--- config.mk ---
export PLATFORM = ihp-sg13g2
export DESIGN_NAME = vector_run_ctrl_flat
export DESIGN_NICKNAME = d
export VERILOG_FILES = /design/src/rtl/vector_ctrl_pkg.sv /design/src/rtl/vector_run_ctrl_if.sv /design/src/rtl/run_watchdog.sv /design/src/rtl/vector_run_ctrl.sv /design/src/flat_wrapper.sv
export SDC_FILE = /design/constraint.sdc
export NUM_CORES = 1
export LEC_CHECK = 0
export ABC_AREA = 1
export BUFFER_PORTS_ARGS = -buffer_cell sg13g2_buf_2
export CORE_ASPECT_RATIO = 1.25
export CORE_UTILIZATION = 28
export CTS_BUF_LIST = sg13g2_buf_4 sg13g2_buf_8
export DETAILED_ROUTE_END_ITERATION = 6
export PLACE_DENSITY = 0.51
export REMOVE_ABC_BUFFERS = 1
export SLEW_MARGIN = 10
export SYNTH_ARGS = -nofsm -noshare
export SYNTH_HDL_FRONTEND = slang
export SYNTH_SLANG_ARGS = --single-unit
--- constraint.sdc ---
create_clock -name clk -period 3.43 [get_ports clk]
set_clock_uncertainty 0.05 [all_clocks]
set_input_delay 0.343 -clock clk [delete_from_list [all_inputs] [get_ports clk]]
set_output_delay 0.343 -clock clk [all_outputs]
set_load 0.01 [all_outputs]
--- src/rtl/vector_ctrl_pkg.sv ---
// Shared definitions for the vector run sequencer.
// Holds the default widths, the sequencer state encodings and the
// repeat-count helper (a programmed count of 0 still means one run).
package vector_ctrl_pkg;

   localparam int unsigned A_WIDTH_DEF   = 12;
   localparam int unsigned CNT_WIDTH_DEF = 16;
   localparam int unsigned TO_WIDTH_DEF  = 24;

   typedef logic [2:0] state_t;

   localparam state_t ST_IDLE      = 3'd0;
   localparam state_t ST_LAUNCH    = 3'd1;
   localparam state_t ST_WAIT_DONE = 3'd2;
   localparam state_t ST_GAP       = 3'd3;
   localparam state_t ST_FINISH    = 3'd4;

   function automatic int unsigned eff_repeat(input int unsigned r);
      return (r == 0) ? 1 : r;
   endfunction

endpackage

--- src/rtl/vector_run_ctrl_if.sv ---
// Player / ADC-capture side of the run sequencer.
//   play_go, play_abort         : one-cycle launch / abort pulses to the player
//   play_start_addr/end_addr    : window held stable for the whole sequence
//   play_done                   : one-cycle pulse from the player, window finished
//   adc_start, adc_sequence_one : ADC capture trigger and run-0 marker
// master = sequencer side, slave = player / capture side.
interface vector_run_ctrl_if
   import vector_ctrl_pkg::*;
#(
   parameter int unsigned A_WIDTH = A_WIDTH_DEF
);
   logic               play_go;
   logic               play_abort;
   logic [A_WIDTH-1:0] play_start_addr;
   logic [A_WIDTH-1:0] play_end_addr;
   logic               play_done;
   logic               adc_start;
   logic               adc_sequence_one;

   modport master (
      output play_go, play_abort, play_start_addr, play_end_addr,
             adc_start, adc_sequence_one,
      input  play_done
   );

   modport slave (
      input  play_go, play_abort, play_start_addr, play_end_addr,
             adc_start, adc_sequence_one,
      output play_done
   );
endinterface

--- src/rtl/run_watchdog.sv ---
// Loadable down-counter watchdog.
//   clk, reset_n : clock, synchronous active-low reset
//   load         : load load_val (takes priority over counting)
//   load_val     : reload value; 0 disarms the watchdog
//   en           : count down while high
//   expire       : high during the last permitted enabled cycle
module run_watchdog #(
   parameter int unsigned W = 24
) (
   input  logic         clk,
   input  logic         reset_n,
   input  logic         load,
   input  logic [W-1:0] load_val,
   input  logic         en,
   output logic         expire
);
   logic [W-1:0] cnt;
   logic         armed;

   always_ff @(posedge clk) begin
      if (!reset_n) begin
         cnt   <= '0;
         armed <= 1'b0;
      end else if (load) begin
         cnt   <= load_val;
         armed <= |load_val;
      end else if (en && cnt != '0) begin
         cnt <= cnt - W'(1);
      end
   end

   // cnt <= 1 : the budget is used up at the end of this cycle
   assign expire = en && armed && (cnt[W-1:1] == '0);
endmodule

--- src/rtl/vector_run_ctrl.sv ---
// Run sequencer for the JTAG vector player.
//   clk, reset_n       : clock, synchronous active-low reset
//   cmd_start/abort    : one-cycle CPU strobes
//   cfg_*              : window, repeat count, gap, timeout, ADC policy
//   play (master)      : player launch/abort/window and ADC trigger
//   busy/done/err_*    : status; done and err_* are sticky until next start
//   run_count          : completed runs of the current/last sequence
module vector_run_ctrl
   import vector_ctrl_pkg::*;
#(
   parameter int unsigned A_WIDTH   = A_WIDTH_DEF,
   parameter int unsigned CNT_WIDTH = CNT_WIDTH_DEF,
   parameter int unsigned TO_WIDTH  = TO_WIDTH_DEF
) (
   input  logic                 clk,
   input  logic                 reset_n,
   input  logic                 cmd_start,
   input  logic                 cmd_abort,
   input  logic [A_WIDTH-1:0]   cfg_vec_start,
   input  logic [A_WIDTH-1:0]   cfg_vec_end,
   input  logic [CNT_WIDTH-1:0] cfg_repeat,
   input  logic [CNT_WIDTH-1:0] cfg_gap,
   input  logic [TO_WIDTH-1:0]  cfg_timeout,
   input  logic                 cfg_adc_every,
   vector_run_ctrl_if.master    play,
   output logic                 busy,
   output logic                 done,
   output logic                 err_cfg,
   output logic                 err_timeout,
   output logic [CNT_WIDTH-1:0] run_count
);
   state_t               state, state_nx;
   logic [A_WIDTH-1:0]   start_sh, end_sh;
   logic [CNT_WIDTH-1:0] rep_sh, gap_sh, gap_cnt, rc_inc;
   logic [TO_WIDTH-1:0]  to_sh, wd_val;
   logic                 every_sh, abort_r;
   logic                 start_req, cfg_ok, abort_req, last_run;
   logic                 wd_load, wd_en, wd_expire;

   assign start_req = cmd_start && !cmd_abort;
   assign cfg_ok    = cfg_vec_start <= cfg_vec_end;
   assign abort_req = cmd_abort && (state != ST_IDLE);
   assign rc_inc    = run_count + CNT_WIDTH'(1);
   assign last_run  = rc_inc == rep_sh;

   always_comb begin
      state_nx = state;
      case (state)
         ST_IDLE:      if (start_req && cfg_ok) state_nx = ST_LAUNCH;
         ST_LAUNCH:    state_nx = ST_WAIT_DONE;
         ST_WAIT_DONE: begin
            if (play.play_done)
               state_nx = last_run ? ST_FINISH :
                          (gap_sh == '0) ? ST_LAUNCH : ST_GAP;
            else if (wd_expire)
               state_nx = ST_IDLE;
         end
         ST_GAP:       if (gap_cnt[CNT_WIDTH-1:1] == '0) state_nx = ST_LAUNCH;
         ST_FINISH:    state_nx = ST_IDLE;
         default:      state_nx = ST_IDLE;
      endcase
      if (abort_req) state_nx = ST_IDLE;
   end

   // The watchdog is loaded on entry to LAUNCH so the launch cycle itself
   // counts against the budget; from IDLE the shadow is not yet valid.
   assign wd_load = state_nx == ST_LAUNCH;
   assign wd_val  = (state == ST_IDLE) ? cfg_timeout : to_sh;
   assign wd_en   = (state == ST_LAUNCH) || (state == ST_WAIT_DONE);

   run_watchdog #(.W(TO_WIDTH)) u_watchdog (
      .clk      (clk),
      .reset_n  (reset_n),
      .load     (wd_load),
      .load_val (wd_val),
      .en       (wd_en),
      .expire   (wd_expire)
   );

   always_ff @(posedge clk) begin
      if (!reset_n) begin
         state       <= ST_IDLE;
         start_sh    <= '0;
         end_sh      <= '0;
         rep_sh      <= '0;
         gap_sh      <= '0;
         to_sh       <= '0;
         every_sh    <= 1'b0;
         gap_cnt     <= '0;
         run_count   <= '0;
         abort_r     <= 1'b0;
         done        <= 1'b0;
         err_cfg     <= 1'b0;
         err_timeout <= 1'b0;
      end else begin
         state   <= state_nx;
         abort_r <= abort_req;
         case (state)
            ST_IDLE: begin
               if (start_req && cfg_ok) begin
                  start_sh    <= cfg_vec_start;
                  end_sh      <= cfg_vec_end;
                  rep_sh      <= CNT_WIDTH'(eff_repeat(32'(cfg_repeat)));
                  gap_sh      <= cfg_gap;
                  to_sh       <= cfg_timeout;
                  every_sh    <= cfg_adc_every;
                  run_count   <= '0;
                  done        <= 1'b0;
                  err_cfg     <= 1'b0;
                  err_timeout <= 1'b0;
               end else if (start_req) begin
                  err_cfg <= 1'b1;
               end
            end
            ST_WAIT_DONE: begin
               if (!cmd_abort) begin
                  if (play.play_done) begin
                     if (run_count != '1) run_count <= rc_inc;
                     gap_cnt <= gap_sh;
                  end else if (wd_expire) begin
                     err_timeout <= 1'b1;
                     abort_r     <= 1'b1;
                  end
               end
            end
            ST_GAP:    gap_cnt <= gap_cnt - CNT_WIDTH'(1);
            ST_FINISH: if (!cmd_abort) done <= 1'b1;
            default: ;
         endcase
      end
   end

   assign busy                  = (state == ST_LAUNCH) || (state == ST_WAIT_DONE) ||
                                  (state == ST_GAP);
   assign play.play_go          = state == ST_LAUNCH;
   assign play.play_abort       = abort_r;
   assign play.play_start_addr  = start_sh;
   assign play.play_end_addr    = end_sh;
   assign play.adc_start        = (state == ST_LAUNCH) && (every_sh || run_count == '0);
   assign play.adc_sequence_one = ((state == ST_LAUNCH) || (state == ST_WAIT_DONE)) &&
                                  (run_count == '0);
endmodule
--- src/flat_wrapper.sv ---
// flat-port wrapper written by rule: the top's interface ports become plain ports
module vector_run_ctrl_flat import vector_ctrl_pkg::*;
#(
   parameter int unsigned A_WIDTH   = A_WIDTH_DEF,
   parameter int unsigned CNT_WIDTH = CNT_WIDTH_DEF,
   parameter int unsigned TO_WIDTH  = TO_WIDTH_DEF
)
  (clk, reset_n, cmd_start, cmd_abort, cfg_vec_start, cfg_vec_end, cfg_repeat, cfg_gap, cfg_timeout, cfg_adc_every, busy, done, err_cfg, err_timeout, run_count, play_play_go, play_play_abort, play_play_start_addr, play_play_end_addr, play_adc_start, play_adc_sequence_one, play_play_done);
  vector_run_ctrl_if #(.A_WIDTH(A_WIDTH)) play_i ();
  input  logic clk;
  input  logic reset_n;
  input  logic cmd_start;
  input  logic cmd_abort;
  input  logic [A_WIDTH-1:0] cfg_vec_start;
  input  logic [A_WIDTH-1:0] cfg_vec_end;
  input  logic [CNT_WIDTH-1:0] cfg_repeat;
  input  logic [CNT_WIDTH-1:0] cfg_gap;
  input  logic [TO_WIDTH-1:0] cfg_timeout;
  input  logic cfg_adc_every;
  output logic busy;
  output logic done;
  output logic err_cfg;
  output logic err_timeout;
  output logic [CNT_WIDTH-1:0] run_count;
  output wire logic [$bits(play_i.play_go)-1:0] play_play_go;
  output wire logic [$bits(play_i.play_abort)-1:0] play_play_abort;
  output wire logic [$bits(play_i.play_start_addr)-1:0] play_play_start_addr;
  output wire logic [$bits(play_i.play_end_addr)-1:0] play_play_end_addr;
  output wire logic [$bits(play_i.adc_start)-1:0] play_adc_start;
  output wire logic [$bits(play_i.adc_sequence_one)-1:0] play_adc_sequence_one;
  input wire logic [$bits(play_i.play_done)-1:0] play_play_done;
  assign play_play_go = play_i.play_go;
  assign play_play_abort = play_i.play_abort;
  assign play_play_start_addr = play_i.play_start_addr;
  assign play_play_end_addr = play_i.play_end_addr;
  assign play_adc_start = play_i.adc_start;
  assign play_adc_sequence_one = play_i.adc_sequence_one;
  assign play_i.play_done = play_play_done;
  vector_run_ctrl #(.A_WIDTH(A_WIDTH), .CNT_WIDTH(CNT_WIDTH), .TO_WIDTH(TO_WIDTH)) u_core (.clk(clk), .reset_n(reset_n), .cmd_start(cmd_start), .cmd_abort(cmd_abort), .cfg_vec_start(cfg_vec_start), .cfg_vec_end(cfg_vec_end), .cfg_repeat(cfg_repeat), .cfg_gap(cfg_gap), .cfg_timeout(cfg_timeout), .cfg_adc_every(cfg_adc_every), .play(play_i), .busy(busy), .done(done), .err_cfg(err_cfg), .err_timeout(err_timeout), .run_count(run_count));
endmodule
# After elaboration in Yosys (flattened, before gate mapping)
# Cells that the tools add are included.
# totals
out_inout_bits	48
register_bits	145
elab_cells	98
in_bits	86
# op_classes
order_cmp	1
mux	33
eq_ne	14
n_reduce_logical	32
addsub	3
# op_table
operator	count
16-bit two-way mux	7
24-bit two-way mux	3
16-bit case mux with 2 select lines	2
16-bit zero test	3
24-bit nonzero test	1
24-bit OR reduction	1
24-bit by 1-bit subtractor with 24-bit output (second input constant)	1
23-bit zero test	1
3-bit two-way mux	6
16-bit by 1-bit adder with 16-bit output (second input constant)	1
16-bit equality test	1
16-bit inequality test (second input constant)	1
16-bit by 1-bit subtractor with 16-bit output (second input constant)	1
15-bit zero test	1
12-bit <= comparator	1
3-bit case mux with 4 select lines	1
1-bit two-way mux	11
2-bit inequality test (second input constant)	5
5-bit AND reduction	2
2-bit nonzero test	5
1-bit logical AND	8
3-bit by 1-bit equality test with 1-bit output (second input constant)	2
3-bit by 2-bit equality test with 1-bit output (second input constant)	2
3-bit AND reduction	2
other kinds (9)	14

# Depth between registers and ports, before layout
# Gate-level depths: netlist (run 1).
# logic_depth
word_depth	10
ltp_mapped	26
depth_no_buf	24

# By module
# Synthesis (run 1) repeated with hierarchy kept, for this count alone.
# hier_totals
hier_cells	1076
hier_area_um2	15100.9
# modules_own_cells
mod	n_inst	area_each_um2	cells_each	seq_area_each_um2
vector_run_ctrl	1	11980.2	829	5878.7
run_watchdog	1	3120.7	247	1224.7

# Worst setup path after synthesis (run 1)
# Ideal clock, no wire load.
# synth_path
path_type	register to register
start	reg u_core.run_count[1]
end	reg u_core.u_watchdog.cnt[8]
arrival_ps	2080
path_stages_with_launch	23
path_slack_ps	1174
setup_time_ps	126
required_ps	3254
period_less_slack_ps	2256
path_buffers	5
path_cell_list	dfrbpq_1 buf_8 nand3_1 buf_4 nor3_2 nand4_1 buf_4 nor3_2 nand3_1 buf_4 nor2_1 nand2_1 nand2_1 xnor2_1 nor2b_1 nand3_1 nand3_1 nand2_2 nor2_2 buf_8 nand2_2 nand2_1 a21oi_1
# synth_via
elab_chain_cells	8
word_cells_on_any_way	9
cone_classes	add/sub: 1; eq/ne: 2; mux: 5; reduce/logical: 1
# synth_rtl
item	line	text
start, declared	vector_run_ctrl.sv:30	output logic [CNT_WIDTH-1:0] run_count
start signal, assigned	vector_run_ctrl.sv:118	if (run_count != '1) run_count <= rc_inc;
16-bit by 1-bit adder with 16-bit output *	vector_run_ctrl.sv:43	assign rc_inc = run_count + CNT_WIDTH'(1);
16-bit equality test *	vector_run_ctrl.sv:44	assign last_run = rc_inc == rep_sh;
3-bit two-way mux *	vector_run_ctrl.sv:53	state_nx = last_run ? ST_FINISH :
3-bit two-way mux *	vector_run_ctrl.sv:52	if (play.play_done)
3-bit case mux with 4 select lines *	vector_run_ctrl.sv:48	case (state)
3-bit two-way mux *	vector_run_ctrl.sv:62	if (abort_req) state_nx = ST_IDLE;
3-bit by 1-bit equality test with 1-bit output *	vector_run_ctrl.sv:67	assign wd_load = state_nx == ST_LAUNCH;
24-bit two-way mux or 2-bit nonzero test (tied branches)	--	
end signal, assigned	run_watchdog.sv:25	cnt <= load_val;
end signal, assigned	run_watchdog.sv:28	cnt <= cnt - W'(1);
end, declared	run_watchdog.sv:17	logic [W-1:0] cnt;
# Every way passes the cells marked *; elsewhere a longest branch is shown, timed or not.
# A chain may end at the register's enable or synchronous reset.

# Final worst setup path (run 1)
# layout_path
start	reg u_core.run_count[1]
end	reg u_core.u_watchdog.cnt[18]
# Same word-level chain as after synthesis.

==> impl_metrics.tcl, run 1 <==
set metrics [dict create \
    gp_congestion 0.479 \
    critPathArrivalTime_ps 3050 \
    power_density_mw_per_mm2 261 \
    metal4_length_um 494 \
    worst-r2r-cell-count 19 \
    path_clk_slew_ps 30 \
    worstSetupPathType "reg2reg" \
    wl_metal2_mm 20.0 \
    synthCells 1091 \
    hold_viol_final 0 \
    outcome "complete, but fails checks" \
    finalWorstPathRequiredPeriod_ps 2910 \
    drc 0 \
    synth_ff_type "dfrbpq_1" \
    drv_slew 0 \
    drive_gt1_share_pct 14.3 \
    vias 7887 \
    syn-cell-area_mm2 0.0151 \
    rsz0062_at_grt "no" \
    fp.dieArea_mm2 0.0715 \
    dr_wl_metal3_mm 13.9 \
    nNetsFinal 1532 \
    r2r-end "u_core.u_watchdog.cnt[18]" \
    drt_iter0_drc 397 \
    leakage_nw 2220 \
    antenna_cells 0 \
    vdd_ir_drop_max_mv 3.97 \
    synth_area_leader_cell "dfrbpq_1" \
    ys_seq_area_share_pct 47.0 \
    globalRouteOverflowTotal 0 \
    drv_fanout 1 \
    root_buffer "buf_8" \
    fmax_mhz 344 \
    dp_slack_ps 495 \
    wl_per_cell_um 23.6 \
    rows 68 \
    first_global_vias 8024 \
    wl_mm 34.4 \
    cp_max_fo 8 \
    multi_input_area_mm2 0.00661 \
    yosysTopAreaCellShare_pct 47.0 \
    finalSetupTns_ps 0 \
    tightest_slew_ps 380 \
    ctsHtreeMaxLevel 5 \
    cts_buffers 49 \
    syn_area_per_cell_um2 13.8 \
    startpoint "u_core.run_count[1]" \
    insertion_delay_ps 310 \
    n_tap_cell 0 \
    cts_resized 0 \
    seq_area_mm2 0.00710 \
    fin_hold_ws_ps 171 \
    die_y_um 295 \
    failed_checks "fanout limit" \
    synth-seq-cells 145 \
    r2r_start "u_core.run_count[1]" \
    cp-endpoint "u_core.u_watchdog.cnt[18]" \
    clockBufferDepth 3 \
    grt_max_degree 17 \
    area_growth_pct 23.4 \
    start_util_pct 28.3 \
    die_w_um 243 \
    place_hpwl_mm 27.7 \
    grt_pass1_wl_mm 52.9 \
    viasPerCell 5.41 \
    synth_cell_type_count 29 \
    yosys_warnings 1 \
    hold_buffers 0 \
    ios 134 \
    end_kind "flop" \
    synthTopCellsByArea "dfrbpq_1 47%, a21oi_1 10%, o21ai_1 7.9%" \
    port_buffers 133 \
    cts.sinks 145 \
    hp-class "in2reg" \
    worstPathRequired_ps 3560 \
    gr-usage-all-layers_pct 6.45 \
    cts_setup_buffers 0 \
    core_area_mm2 0.0533 \
    timing.slew.headroom_pct 84.9 \
    cap_violations 0 \
    antenna_found_initial 0 \
    period_share_pct 84.9 \
    cts_tree "built" \
    ant_nets 0 \
    first_pass_iters 4 \
    fill_cells 3630 \
    rrSetupSlack_ps 520 \
    setup_violations 0 \
    worst_slack_ps 519 \
    start_kind "flop" \
]
-- cell usage after synthesis, types with 11 or more instances --
cell type and count:
nor2_1 92, a21oi_1 167, xnor2_1 11, nand2_2 20
nand2_1 140, dfrbpq_1 145, nor2b_1 17, buf_1 47
nand4_1 23, o21ai_1 131, nand2b_1 16, nor3_1 14
nand3_1 49, a22oi_1 12, nor4_1 17, inv_1 139
-- critical path, cell delays in order (launching register included) --
cell and delay (ps):
dfrbpq_1 250, nand3_1 250, nor3_2 210, nand4_1 120
buf_1 150, nor3_2 120, nand3_1 210, nor3_2 130
nand3_1 170, nand2_1 70, nand2_1 50, nand2_1 40
nand3_1 140, nand3_1 80, nand2_2 80, nor2_2 200
buf_1 260, nand2_1 90, nand2_1 50, a21oi_1 50
-- power by group --
| group | internal, mW | switching (mW) |
|---|---|---|
| sequential | 2.49 | 0.0614 |
| combinational | 0.245 | 0.441 |
| clock | 1.06 | 0.572 |
| total | 3.79 | 1.07 |
-- cells by family after synthesis --
group / share of synthesized area (%)
AO/OA/AOI/OAI: 19.9
XOR/XNOR: 1.35
buffers and inverters: 9.12
flip-flops: 47.0
other: 0.0481
AND/OR/NAND/NOR: 22.5
-- worst min path at each step --
stage,start,endpoint,slack [ps],cells past startpoint
after floorplan,u_core.to_sh[0],u_core.to_sh[0],220,2
after CTS,cfg_vec_end[4],u_core.play.play_end_addr[4],140,3
final,cfg_vec_end[4],u_core.play.play_end_addr[4],170,3
after detailed placement,u_core.play.play_start_addr[7],u_core.play.play_start_addr[7],230,2
after global placement,u_core.play.play_start_addr[6],u_core.play.play_start_addr[6],230,2
after global routing,cfg_vec_end[5],u_core.play.play_end_addr[5],140,3
-- area by class of cell --
type / instances / share of cell area (%)
flip-flops and latches: 145 / 38.1
multi-input cells: 741 / 35.5
repair buffers: 224 / 10.0
clock buffers: 49 / 6.20
tie cells: 145 / 5.65
inverters: 140 / 4.10
clock inverters: 15 / 0.438
-- per-layer routing --
metal	GRT usage [%]	vias up	share of wire, %
Metal3	9.51	76	40
Metal4	0	0	1.4
Metal1	-	4321	-
Metal5	0	-	0
Metal2	17.1	3490	58
-- registers in the layout, summed over array words and instances, names as in the netlist, 3 cells and up --
register / flops
u_core.rep_sh: 16
u_core.gap_cnt: 16
u_core.state: 3
u_core.play.play_end_addr: 12
u_core.u_watchdog.cnt: 24
u_core.play.play_start_addr: 12
u_core.gap_sh: 16
u_core.run_count: 16
u_core.to_sh: 24
-- layout by cell type (no fill, tap or decap) --
cell / Yosys / routed
a21o_1: 9 / 9
a21oi_1: 167 / 167
a221oi_1: 4 / 4
a22oi_1: 12 / 12
and2_1: 6 / 6
buf_1: 47 / 90
buf_2: 7 / 134
buf_8: 7 / 49
dfrbpq_1: 145 / 145
inv_1: 139 / 154
inv_2: 1 / 1
nand2_1: 140 / 140
nand2_2: 20 / 20
nand2b_1: 16 / 16
nand3_1: 49 / 49
nand3b_1: 2 / 2
nand4_1: 23 / 23
nor2_1: 92 / 92
nor2_2: 2 / 2
nor2b_1: 17 / 17
nor3_1: 14 / 14
nor3_2: 3 / 3
nor4_1: 17 / 17
o21ai_1: 131 / 131
or4_1: 3 / 3
tiehi: 1 / 145
xnor2_1: 11 / 11
xor2_1: 3 / 3
-- metrics by stage --
step | std cells | total power, mW | util (%) | area (um^2)
6_report | 1459 | 4.86 | 35.0 | 18600
5_1_grt | 1459 | 5.10 | 35.0 | 18600
4_1_cts | 1459 | 4.91 | 35.0 | 18600
3_5_place_dp | 1395 | 3.26 | 32.6 | 17400
3_3_place_gp | 1395 | 3.25 | 32.6 | 17400
2_1_floorplan | 1171 | 3.00 | - | 15500
No activity file was read; power rests on OpenSTA's default activity.
==> run 2, diff against run 1 <==
Settings changed: ABC_AREA 1 to 0.
Clock period 3.43 ns to 2.86 ns, I/O delays scaled along.
==> impl_metrics.tcl, run 2 <==
set metrics [dict create \
    p_comb_share_pct 12.2 \
    p_int_mw 4.53 \
    hold_viol_final 0 \
    globalRouteOverflowTotal 0 \
    ctsHtreeMaxLevel 5 \
    wl_per_cell_um 27.5 \
    core_area_mm2 0.0547 \
    crit_chain "nand4_1 -> nor4_2 -> xnor2_1 -> nand4_1 -> or4_1 -> o21ai_1 -> a221oi_1 -> buf_1 -> buf_1 -> buf_1 -> a21o_1 -> a21oi_1" \
    synth_ff_type "dfrbpq_1" \
    outcome "complete, but fails checks" \
    gp_congestion 0.476 \
    place_hpwl_mm 27.8 \
    wl_mm 34.8 \
    placed_area_mm2 0.0175 \
    p_sw_mw 1.10 \
    worst_slack_ps 307 \
    timing.slew.headroom_pct 82.7 \
    start_kind "flop" \
    tightest_slew_ps 435 \
    drc 0 \
    metal4_length_um 817 \
    critical_path.most_common_cell "buf_1" \
    antenna_cells 0 \
    synthTopCellsByArea "dfrbpq_1 46%, mux2_1 12%, and2_1 6.1%" \
    synth-seq-cells 145 \
    crit_path_top_delay_cell "nand4_1" \
    dp_slack_ps 350 \
    ys_seq_area_share_pct 45.8 \
    cts_resized 0 \
    die_w_um 245 \
    leakage_nw 2320 \
    fmax_mhz 392 \
    hold_buffers 0 \
    yosysTopAreaCellShare_pct 45.8 \
    n_tap_cell 0 \
    rows 69 \
    cp_slowest_stage_delay_ps 410 \
    gr-usage-all-layers_pct 6.25 \
    dr_wl_metal3_mm 14.0 \
    clockBufferDepth 3 \
    syn_area_per_cell_um2 16.9 \
    antenna_found_initial 0 \
    cts_setup_buffers 0 \
    port_buffers 133 \
    cts_tree "built" \
    crit_buf_inv 3 \
    worstSetupPathType "reg2reg" \
    synthCells 918 \
    grt_pass1_wl_mm 52.3 \
    cts.sinks 145 \
    clockPowerShare_pct 34.6 \
    syn-cell-area_mm2 0.0155 \
    vias 7168 \
    nNetsFinal 1337 \
    synth_cell_type_count 35 \
    critPathArrivalTime_ps 2680 \
    wl_metal2_mm 19.9 \
    root_buffer "buf_8" \
    vdd_ir_drop_max_mv 4.47 \
    drv_slew 0 \
    ant_nets 0 \
    failed_checks "fanout limit" \
    drv_fanout 1 \
    seq_power_share_pct 53.2 \
    setup_violations 0 \
    synth_area_leader_cell "dfrbpq_1" \
    period_share_pct 89.3 \
    p_sw_share_pct 19.5 \
    grt_max_degree 17 \
    reg_top3 "u_core.to_sh x24, u_core.u_watchdog.cnt x24" \
    cts_buffers 49 \
    start_util_pct 28.3 \
    ios 134 \
    fin_area_mm2 0.0188 \
    viasPerCell 5.67 \
    fp.dieArea_mm2 0.0732 \
    drt_iter0_drc 403 \
    drive_gt1_share_pct 16.0 \
    finalWorstPathRequiredPeriod_ps 2550 \
    first_pass_iters 4 \
    worstPathRequired_ps 2990 \
    cap_violations 0 \
    final_cell_mix "145 x dfrbpq_1, 145 x tiehi, 138 x buf_2" \
    insertion_delay_ps 310 \
    hp-class "in2reg" \
    yosysMostFrequentCell "dfrbpq_1" \
    rsz0062_at_grt "no" \
    die_y_um 298 \
    first_global_vias 7394 \
    path_clk_slew_ps 30 \
    yosys_warnings 1 \
    end_kind "flop" \
    cpLargestDelayFamily "simple AND/OR/NAND/NOR gates" \
    area_growth_pct 21.1 \
    cp_max_fo 8 \
    synth_common_cells "145 x dfrbpq_1, 105 x and2_1, 100 x mux2_1, 66 x a21oi_1, 56 x buf_1" \
    power_density_mw_per_mm2 300 \
]
run 2: cell count changes in the layout (fill, tap and decap cells not counted), sizes merged, moves of 32 or more:
| cell | change |
|---|---|
| a21oi | -101 |
| and2 | +99 |
| inv | -120 |
| mux2 | +100 |
| nand2 | -122 |
| nand3 | -37 |
| nor2 | -32 |
| o21ai | -78 |
run 2: metrics by stage:
| step | setup TNS, ps | util [%] | hold slack, ps | std cells | power (mW) |
|---|---|---|---|---|---|
| floorplan | -137110 | - | 227 | 989 | 3.53 |
| global placement | 0 | 32.1 | 244 | 1200 | 3.71 |
| detailed placement | 0 | 32.1 | 246 | 1200 | 3.71 |
| CTS | 0 | 34.3 | 137 | 1264 | 5.68 |
| global route | 0 | 34.3 | 128 | 1264 | 5.85 |
| finish | 0 | 34.3 | 149 | 1264 | 5.63 |
run 2: area by class of cell:
type / count / area (um^2)
fill: 3667 / 35900
tie: 145 / 1050
inverter: 20 / 109
clock inverter: 15 / 81.6
multi-input combinational: 679 / 7500
sequential: 145 / 7100
clock buffer: 49 / 1160
timing repair buffer: 211 / 1780
run 2: logic make-up after synthesis:
logic type | Yosys count | share of synthesized area (%)
AOI/OAI and AO/OA | 151 | 9.69
and+or+nand+nor | 396 | 24.0
xor gates and xnor gates | 32 | 3.00
other | 1 | 0.0468
buffers and inverters | 93 | 5.78
muxes | 100 | 11.7
DFF | 145 | 45.8
run 2: path summary, 6_finish.rpt:
path | start | to | slack (ps) | depth (start not counted)
worst max-delay path | u_core.run_count[5] | u_core.u_watchdog.cnt[21] | 310 | 12
worst min-delay path | reset_n | u_core.play.play_start_addr[6] | 150 | 2
worst max register to register | u_core.run_count[5] | u_core.u_watchdog.cnt[21] | 310 | 12
worst min register to register | u_core.gap_cnt[14] | u_core.gap_cnt[14] | 250 | 2
run 2: per-layer routing:
metal   GRT usage, %  vias up  part of all wire, %
Metal4             0        0                  2.3
Metal3          9.10      128                   40
Metal2          16.7     3201                   57
Metal1             -     3839                    -
Metal5             0        -                    0
run 2: power by group through the flow:
stage	combinational (mW)	clock, mW	sequential, mW
CTS	0.696	1.98	3.00
global placement	0.691	0	3.02
global route	0.765	2.08	3.01
detailed placement	0.692	0	3.02
finish	0.689	1.95	3.00
floorplan	0.536	0	3.00
==> run 3, diff against run 2 <==
Settings changed: CORE_UTILIZATION 28 to 30, PLACE_DENSITY 0.51 to 0.53.
==> impl_metrics.tcl, run 3 (same netlist as run 2, synthesis figures left out) <==
set metrics [dict create \
    outcome "complete, but fails checks" \
    failed_checks "fanout limit" \
    multi_input_area_mm2 0.00750 \
    cts_resized 0 \
    grt_max_degree 17 \
    power_mw 5.63 \
    final_cell_mix "145 x dfrbpq_1, 145 x tiehi, 138 x buf_2" \
    root_buffer "buf_8" \
    ios 134 \
    core_area_mm2 0.0507 \
    stdcell_count 1259 \
    worstPathRequired_ps 2980 \
    cts_buffers 49 \
    fmax_mhz 400 \
    r2r_start "u_core.run_count[2]" \
    reg_top3 "u_core.to_sh x24, u_core.u_watchdog.cnt x24" \
    ant_nets 0 \
    period_share_pct 87.5 \
    cap_violations 0 \
    fp.dieArea_mm2 0.0689 \
    seq_area_mm2 0.00710 \
    gr-usage-all-layers_pct 6.58 \
    nNetsFinal 1332 \
    fill_cells 3313 \
    dr_wl_metal3_mm 14.0 \
    placed_area_mm2 0.0175 \
    hold_buffers 0 \
    rrSetupSlack_ps 360 \
    power_density_mw_per_mm2 301 \
    die_y_um 289 \
    numPlacedInstances 1195 \
    ctsHtreeMaxLevel 5 \
    grt_pass1_wl_mm 52.0 \
    tightest_slew_ps 442 \
    rsz0062_at_grt "no" \
    port_buffers 133 \
    finalWorstPathRequiredPeriod_ps 2500 \
    first_pass_iters 4 \
    cp_max_fo 8 \
    clockBufferDepth 3 \
    drv_fanout 1 \
    holdPathStages 3 \
    globalRouteOverflowTotal 0 \
    hold_viol_final 0 \
    drive_gt1_share_pct 16.0 \
    cts.sinks 145 \
    crit_chain "nand4_1 -> buf_1 -> nor3_2 -> mux2_1 -> nand4_1 -> nor4_1 -> a21oi_1 -> a221oi_1 -> buf_2 -> buf_1 -> nand2_1 -> a21oi_1" \
    insertion_delay_ps 310 \
    viasPerCell 5.54 \
    start_util_pct 30.6 \
    drc 0 \
    hold_end "u_core.state[2]" \
    place_hpwl_mm 27.2 \
    path_clk_slew_ps 30 \
    first_global_vias 7362 \
    cts_tree "built" \
    crit_path_top_delay_cell "a221oi_1" \
    die_w_um 238 \
    vias 6975 \
    area_growth_pct 20.9 \
    drt_iter0_drc 261 \
    worst-r2r-cell-count 12 \
    cts_setup_buffers 0 \
    antenna_found_initial 0 \
    drv_slew 0 \
    wl_per_cell_um 26.9 \
    metal4_length_um 594 \
    r2r-end "u_core.u_watchdog.cnt[0]" \
    timing.slew.headroom_pct 82.4 \
    worstHoldStart "play_play_done" \
    hp-class "in2reg" \
    wl_mm 33.9 \
    fin_area_mm2 0.0187 \
    critPathArrivalTime_ps 2620 \
    wl_metal2_mm 19.3 \
    n_tap_cell 0 \
    rows 66 \
    worstSetupPathType "reg2reg" \
    antenna_cells 0 \
    gp_congestion 0.482 \
    cp_slowest_stage_delay_ps 320 \
    leakage_nw 2070 \
    setup_violations 0 \
    start_kind "flop" \
    vdd_ir_drop_max_mv 3.48 \
    end_kind "flop" \
]
[run 3: cell types whose count changed in the layout (fill, tap and decap cells not counted), sizes merged]
cell and change:
buf -5
[run 3: final cells by class]
| type | instances | area share, % |
|---|---|---|
| Tie cell | 145 | 5.61 |
| Clock buffer | 49 | 6.17 |
| Sequential cell | 145 | 37.9 |
| Clock inverter | 15 | 0.436 |
| Inverter | 20 | 0.581 |
| Timing Repair Buffer | 206 | 9.31 |
| Multi-Input combinational cell | 679 | 40.0 |
[run 3: critical path: cells and delay by family (launching register included)]
family | cells | cell delay, ps
flops | 1 | 270
mux | 1 | 130
simple gates | 5 | 850
compound gates | 3 | 540
buf+inv | 3 | 530
[run 3: worst max-delay path by stage]
stage                         from                        to  slack (ps)
3_3_place_gp   u_core.run_count[2]  u_core.u_watchdog.cnt[6]         400
4_1_cts        u_core.run_count[2]  u_core.u_watchdog.cnt[0]         330
2_1_floorplan     cfg_vec_start[3]       u_core.run_count[1]       -1460
6_report       u_core.run_count[2]  u_core.u_watchdog.cnt[0]         360
5_1_grt        u_core.run_count[2]  u_core.u_watchdog.cnt[0]          60
3_5_place_dp   u_core.run_count[2]  u_core.u_watchdog.cnt[0]         340
[run 3: power breakdown]
part / internal [mW] / switching [mW]
combinational: 0.339 / 0.342
sequential: 2.93 / 0.0717
clock: 1.27 / 0.686
total: 4.53 / 1.10
[run 3: layer usage]
metal | vias to the layer above | part of all wire [%] | GRT usage, %
Metal5 | - | 0.21 | 0
Metal4 | 3 | 1.8 | 0.113
Metal3 | 106 | 41 | 9.94
Metal2 | 3036 | 57 | 17.1
Metal1 | 3830 | - | -
[run 3: stage by stage]
| step | setup slack (ps) | util [%] | hold slack [ps] | TNS [ps] |
|---|---|---|---|---|
| after floorplan | -1460 | - | 227 | -137110 |
| after global placement | 403 | 34.6 | 244 | 0 |
| after detailed placement | 341 | 34.6 | 245 | 0 |
| after CTS | 329 | 37.0 | 113 | 0 |
| after global routing | 61.7 | 37.0 | 116 | 0 |
| final | 359 | 37.0 | 142 | 0 |
